`src/rtl/nixie_fade_driver.sv`:
```
// nixie_fade_driver
//   Nixie-tube cathode driver. Patterns arrive over a serial shift interface
//   and are double-buffered behind a latch strobe. A global PWM brightness gate
//   is applied to the cathode outputs, and the block also generates the
//   neon-separator square wave.
//
//   Optional feature macro: NIXIE_FADE_EN
//     defined   : on latch, a timed crossfade runs from the previous pattern
//                 to the new one (PWM-slot based dither between prev and cur).
//     undefined : latch loads cur only, fade_busy is tied 0.
//
// Ports
//   clk        in   system clock, all logic rising-edge
//   rst        in   asynchronous active-high reset
//   sdata      in   serial pattern bit
//   shift_en   in   shift sdata into the shift register this cycle
//   latch      in   single-cycle strobe: shift register -> display
//   en         in   output enable (also gates the neon drive)
//   brightness in   global PWM duty, on when pwm_cnt < brightness
//   out        out  cathode drive, registered, W = NUM_TUBES*SEGS_PER_TUBE
//   neon_pwm   out  neon separator square wave, period 2*NEON_DIV cycles
//   fade_busy  out  crossfade in progress
module nixie_fade_driver #(
  parameter int NUM_TUBES     = 6,
  parameter int SEGS_PER_TUBE = 12,
  parameter int PWM_BITS      = 8,
  parameter int FADE_DIV      = 1,
  parameter int NEON_DIV      = 4096
) (
  input  logic                                 clk,
  input  logic                                 rst,
  input  logic                                 sdata,
  input  logic                                 shift_en,
  input  logic                                 latch,
  input  logic                                 en,
  input  logic [PWM_BITS-1:0]                  brightness,
  output logic [NUM_TUBES*SEGS_PER_TUBE-1:0]   out,
  output logic                                 neon_pwm,
  output logic                                 fade_busy
);

  localparam int W  = NUM_TUBES * SEGS_PER_TUBE;
  localparam int NW = (NEON_DIV > 1) ? $clog2(NEON_DIV) : 1;
  localparam logic [NW-1:0] NEON_LAST = NW'(NEON_DIV - 1);

  if (FADE_DIV < 1 || NEON_DIV < 1) begin : g_bad_param
    $error("nixie_fade_driver: FADE_DIV and NEON_DIV must be >= 1");
  end

  // ---------------------------------------------------------------------------
  // Shift register, display register, PWM counter
  // ---------------------------------------------------------------------------
  logic [W-1:0]          sr_q, sr_d;
  logic [W-1:0]          cur_q, cur_d;
  logic [W-1:0]          out_q, out_d;
  logic [W-1:0]          pat;
  logic [PWM_BITS-1:0]   pwm_cnt_q, pwm_cnt_d;
  logic                  on;

  always_comb begin
    sr_d      = sr_q;
    cur_d     = cur_q;
    pwm_cnt_d = pwm_cnt_q + 1'b1;   // free-running, wraps naturally
    // cur takes the pre-shift contents when latch and shift_en coincide
    if (latch)    cur_d = sr_q;
    if (shift_en) sr_d  = {sr_q[W-2:0], sdata};
  end

  assign on = (pwm_cnt_q < brightness);

  always_ff @(posedge clk or posedge rst) begin
    if (rst) begin
      sr_q      <= '0;
      cur_q     <= '0;
      pwm_cnt_q <= '0;
    end else begin
      sr_q      <= sr_d;
      cur_q     <= cur_d;
      pwm_cnt_q <= pwm_cnt_d;
    end
  end

`ifdef NIXIE_FADE_EN
  // ---------------------------------------------------------------------------
  // Crossfade: fade_pos counts PWM slots that already show the new pattern.
  // It advances by one every FADE_DIV PWM periods, so the new pattern takes
  // over one slot at a time; reaching 2^PWM_BITS means fully faded.
  // ---------------------------------------------------------------------------
  typedef enum logic {IDLE, FADING} state_t;

  localparam int DW = (FADE_DIV > 1) ? $clog2(FADE_DIV) : 1;
  localparam logic [DW-1:0]       DIV_LAST  = DW'(FADE_DIV - 1);
  localparam logic [PWM_BITS:0]   FADE_FULL = {1'b1, {PWM_BITS{1'b0}}};

  state_t              state_q, state_d;
  logic [W-1:0]        prev_q, prev_d;
  logic [PWM_BITS:0]   fade_pos_q, fade_pos_d;
  logic [DW-1:0]       div_cnt_q, div_cnt_d;
  logic                pwm_wrap;

  assign pwm_wrap = &pwm_cnt_q;

  always_comb begin
    state_d    = state_q;
    prev_d     = prev_q;
    fade_pos_d = fade_pos_q;
    div_cnt_d  = div_cnt_q;
    if (latch) begin
      // a latch mid-fade restarts from the new target, not from the blend
      prev_d     = cur_q;
      fade_pos_d = '0;
      div_cnt_d  = '0;
      state_d    = FADING;
    end else begin
      case (state_q)
        FADING: begin
          if (pwm_wrap) begin
            if (div_cnt_q == DIV_LAST) begin
              div_cnt_d  = '0;
              fade_pos_d = fade_pos_q + 1'b1;
              if (fade_pos_d == FADE_FULL) state_d = IDLE;
            end else begin
              div_cnt_d = div_cnt_q + 1'b1;
            end
          end
        end
        default: state_d = IDLE;
      endcase
    end
  end

  always_ff @(posedge clk or posedge rst) begin
    if (rst) begin
      state_q    <= IDLE;
      prev_q     <= '0;
      fade_pos_q <= FADE_FULL;
      div_cnt_q  <= '0;
    end else begin
      state_q    <= state_d;
      prev_q     <= prev_d;
      fade_pos_q <= fade_pos_d;
      div_cnt_q  <= div_cnt_d;
    end
  end

  assign pat       = ({1'b0, pwm_cnt_q} < fade_pos_q) ? cur_q : prev_q;
  assign fade_busy = (state_q == FADING);
`else
  assign pat       = cur_q;
  assign fade_busy = 1'b0;
`endif

  // ---------------------------------------------------------------------------
  // Output register
  // ---------------------------------------------------------------------------
  always_comb begin
    out_d = (en && on) ? pat : '0;
  end

  always_ff @(posedge clk or posedge rst) begin
    if (rst) out_q <= '0;
    else     out_q <= out_d;
  end

  assign out = out_q;

  // ---------------------------------------------------------------------------
  // Neon separator: toggles every NEON_DIV enabled cycles. Held at phase 0
  // while disabled so re-enabling always starts a fresh low half-period.
  // ---------------------------------------------------------------------------
  logic [NW-1:0] neon_cnt_q, neon_cnt_d;
  logic          neon_q, neon_d;

  always_comb begin
    neon_cnt_d = neon_cnt_q;
    neon_d     = neon_q;
    if (!en) begin
      neon_cnt_d = '0;
      neon_d     = 1'b0;
    end else if (neon_cnt_q == NEON_LAST) begin
      neon_cnt_d = '0;
      neon_d     = ~neon_q;
    end else begin
      neon_cnt_d = neon_cnt_q + 1'b1;
    end
  end

  always_ff @(posedge clk or posedge rst) begin
    if (rst) begin
      neon_cnt_q <= '0;
      neon_q     <= 1'b0;
    end else begin
      neon_cnt_q <= neon_cnt_d;
      neon_q     <= neon_d;
    end
  end

  assign neon_pwm = neon_q;

endmodule

```
`config.mk`:
```
export PLATFORM = asap7
export DESIGN_NAME = nixie_fade_driver
export DESIGN_NICKNAME = d
export VERILOG_FILES = /design/src/rtl/nixie_fade_driver.sv
export SDC_FILE = /design/constraint.sdc
export NUM_CORES = 1
export LEC_CHECK = 0
export BUFFER_PORTS_ARGS = -buffer_cell BUFx4_ASAP7_75t_R
export CORE_ASPECT_RATIO = 0.9
export CORE_UTILIZATION = 65
export CORNER = BC
export DETAILED_ROUTE_END_ITERATION = 16
export PLACE_DENSITY = 0.95
export SYNTH_ARGS = -nofsm -noshare
export SYNTH_HDL_FRONTEND = slang
export SYNTH_SLANG_ARGS = --single-unit
export TNS_END_PERCENT = 1
```
`constraint.sdc`:
```
# times in ps, capacitances in fF
create_clock -name clk -period 1010 [get_ports clk]
set_input_delay 202 -clock clk [delete_from_list [all_inputs] [get_ports clk]]
set_output_delay 202 -clock clk [all_outputs]
set_load 5 [all_outputs]
```
# After elaboration in Yosys (flattened, before gate mapping)
# Index checks and enable logic that the tools add are counted.
dict set report totals {
  rom_bits 0
  latchBits 0
  output_inout_bits 74
  memories 0
  elab_cells 18
  mem_bits_rw 0
  regBits 237
}
dict set report classes {
  order_cmp 1
  n_addsub 2
  n_reduce_logical 1
  n_mul 0
  eq_ne 2
  n_shift 0
  n_bitwise 1
  n_div 0
  n_mux 5
}
# cell n
set op_table {}
lappend op_table {{$mux 72} 1}
lappend op_table {{$mux 12} 2}
lappend op_table {{$add 12x1->12 const B} 1}
lappend op_table {{$eq 12x12->1 const B} 1}
lappend op_table {{$add 8x1->8 const B} 1}
lappend op_table {{$lt 8x8->1} 1}
lappend op_table {{$mux 1} 2}
lappend op_table {{$ne 2x1->1 const B} 1}
lappend op_table {{$logic_and 1x1->1} 1}
lappend op_table {{$not 1->1} 1}

# Longest topological paths before layout
dict set report logic_depth {
  word_depth 3
  depth_mapped 6
  mapped_depth_nobuf 4
}

# Least setup slack after synthesis
# No wires, ideal clock.
dict set report synth_path {
  kind {input port to flip-flop}
  from {input brightness[6]}
  to {register out_q[64], in the netlist out[64]}
  t_arrival_ps 296.4
  cell_stages 5
  setup_slack_ps 698.9
  required_time_ps 995.3
  path_buffers 1
  cell_sequence {OR2x2 > MAJx2 > BUFx2 > AND3x1 > OA21x2}
}
dict set report synth_between {
  elab_chain_len 3
}
# item line_no
set synth_rtl {}
lappend synth_rtl {{from (decl)} 36} ;# input logic [PWM_BITS-1:0] brightness,
lappend synth_rtl {{$lt 8x8->1} 69} ;# assign on = (pwm_cnt_q < brightness);
lappend synth_rtl {{$logic_and 1x1->1} 157} ;# out_d = (en && on) ? pat : '0;
lappend synth_rtl {{$mux 72} 157}
lappend synth_rtl {{via out_d[64]} 55} ;# logic [W-1:0] out_q, out_d;
lappend synth_rtl {{to (signal assigned)} 162} ;# else out_q <= out_d;
lappend synth_rtl {{to (decl)} 55}
# The timed path passes the listed nets, and every way through them passes these cells.
# A chain may end at the register's enable or synchronous reset.

==> flow_summary.toml <==
[die]
die_w_um = 18.1
initial_core_util_pct = 65.9
ioPinCount = 88
rows = 53
die_y_um = 16.5
dieArea_um2 = 298
core_um2 = 230

[cts]
postCtsSetupBuffers = 0
cts_tree = "done"
clock_sinks = 237
htree_levels = 1
root_buffer = "BUFx4"
cts_hold_buf = 0
post_cts_resized = 0
cts_buffers = 26
clk_path_buf_depth = 3
path_clk_slew_ps = 13
clk_latency_ps = 71

[global_routing]
grt_overflow = 0
grt_max_degree = 120
grt_pass1_wl_um = 3760
grt.total_usage_pct = 9.29
grt_pass1_vias = 8222

[pwr]
p_leak_nw = 86.3
peakVddDrop_uv = 2320
p_total_w = 0.000900
power_density_nw_per_um2 = 5110

[cells_and_area]
antenna_cells = 0
nets = 1283
drive_gt1_share_pct = 29.8
fin_util_pct = 76.7
mostFrequentLayoutCells = "DFFASRHQNx1 (237), TIEHIx1 (237), OA21x2 (215)"
area_delta_synth_final_pct = 16.4

[synthesis]
synth_cell_types = 29
ys_ff_latch = 237
syn_area_per_cell_um2 = 0.154
ys_seq_area_share_pct = 59.4
yosysTopAreaCell = "DFFASRHQNx1"
yosysWarnings = 1
netlist_area_um2 = 151
synth.top_cell.area_share_pct = 59.4
synth_area_leaders = "DFFASRHQNx1 (59%), OA21x2 (15%), NAND2x1 (8.4%), INVx1 (5.2%), AND3x1 (4.6%)"
async_flop_share_pct = 100
ys.flop_type = "DFFASRHQNx1"
syn-instance-count = 979

[worst_setup_path]
cp_num_buf_inv = 2
cp.arrival_ps = 433
cp-end-kind = "flip-flop"
path_max_fanout = 73
crit_family = "buffers and inverters"
worstSetupPathType = "in2reg"
r2r_end = "out[61]"
required_ps = 1065
start_kind = "primary input"
max_stage_delay_ps = 90
slowest_stage = "INVx2"
crit_chain = "BUFx4 > INVx2 > NAND2x1 > OA21x2"
reg2regPathDepth = 4
r2r_slack_ps = 749
timing.rr.start = "pwm_cnt_q[0]"

[sta]
fin_crit_sh_pct = 37.5
hold_viol_final = 0
fmaxAchievable_mhz = 2640
max_slew_margin_pct = 19.5
slew_violations = 0
setup_tns_ps = 0
grt_setup_unrepaired = "false"
clock_skew_ps = 4.71
tightest_slew_ps = 257
finalCriticalPeriod_ps = 379
setup_viol = 0

[route]
drtIter0Drc = 198
wl_um = 2270
routed_via_density = 6.47
dr.pass1.iters = 4
avgRoutedWirePerCell_um = 1.63
via_count = 9013
ant_nets = 0
drc = 0

[place]
dp_hpwl_um = 1470
portBuffers = 86
gp_congestion = 0.535

[min_path]
hp-class = "reg2reg"
whs_path_depth = 1
min_to = "sr_q[1]"
hp-start = "sr_q[1]"

[outcome]
status = "finished, final reports clean"

[job]
maxCapViolCount = 0
## sequential cells by signal, summed over array words and instances, names as in the netlist
signal / cells
neon_pwm: 1
neon_cnt_q: 12
sr_q: 72
pwm_cnt_q: 8
cur_q: 72
out: 72
## power breakdown
group,switching [W],total [W],internal (W)
sequential,0.0000290,0.000397,0.000368
combinational,0.0000996,0.000191,0.0000909
clock,0.000118,0.000313,0.000194
## area by class of cell
cell class / count / area (um2)
clock buffer: 46 / 7.63
fill: 957 / 53.4
inverter: 182 / 8.00
multi-input combinational: 493 / 47.8
sequential: 237 / 89.8
tap: 106 / 3.09
tie: 238 / 10.4
timing repair buffer: 91 / 9.27
## cell families after synthesis
kind of cell    after synthesis  share of synthesized area [%]
flops                       237                           59.4
simple gates                250                           14.6
buf+inv                     247                           8.92
compound gates              231                           15.8
fa+ha+maj                     2                          0.174
other cells                   2                         0.0578
xor+xnor                     10                           1.08
## Yosys cell counts, types with 3 or more instances
master,count
AND2x2,9
OA21x2,215
DFFASRHQNx1,237
OR4x2,3
BUFx2,48
XOR2x2,7
INVx1,181
OAI21x1,8
OR3x1,6
AND3x1,79
BUFx6f,9
BUFx3,8
NAND2x1,146
## metal layers
layer | GRT usage, % | routed length [um]
M2 | 21.0 | 736
M3 | 20.3 | 1210
M4 | 1.89 | 231
M5 | 2.35 | 90
M6 | 0 | 0
M7 | 0 | 0
## stage by stage
| step | worst slack (ps) | hold WS, ps | instances | cell area, um2 |
|---|---|---|---|---|
| 2_1_floorplan | 358 | 40.3 | 1215 | 162 |
| 3_3_place_gp | 589 | 42.3 | 1347 | 168 |
| 3_5_place_dp | 586 | 42.1 | 1347 | 168 |
| 4_1_cts | 652 | 42.4 | 1393 | 176 |
| 5_1_grt | 631 | 43.5 | 1393 | 176 |
| 6_report | 631 | 42.3 | 1393 | 176 |
## worst max-delay path by stage
| stage | slack [ps] | to | cells past startpoint | from |
|---|---|---|---|---|
| after floorplan | 358 | cur_q[0] | 1 | rst |
| after global placement | 589 | sr_q[57] | 4 | shift_en |
| after detailed placement | 586 | sr_q[51] | 4 | shift_en |
| after CTS | 652 | neon_pwm | 2 | neon_pwm |
| after global routing | 631 | sr_q[65] | 4 | shift_en |
| final | 631 | sr_q[57] | 4 | shift_en |
Note: power is estimated with default switching activity, not from simulation.
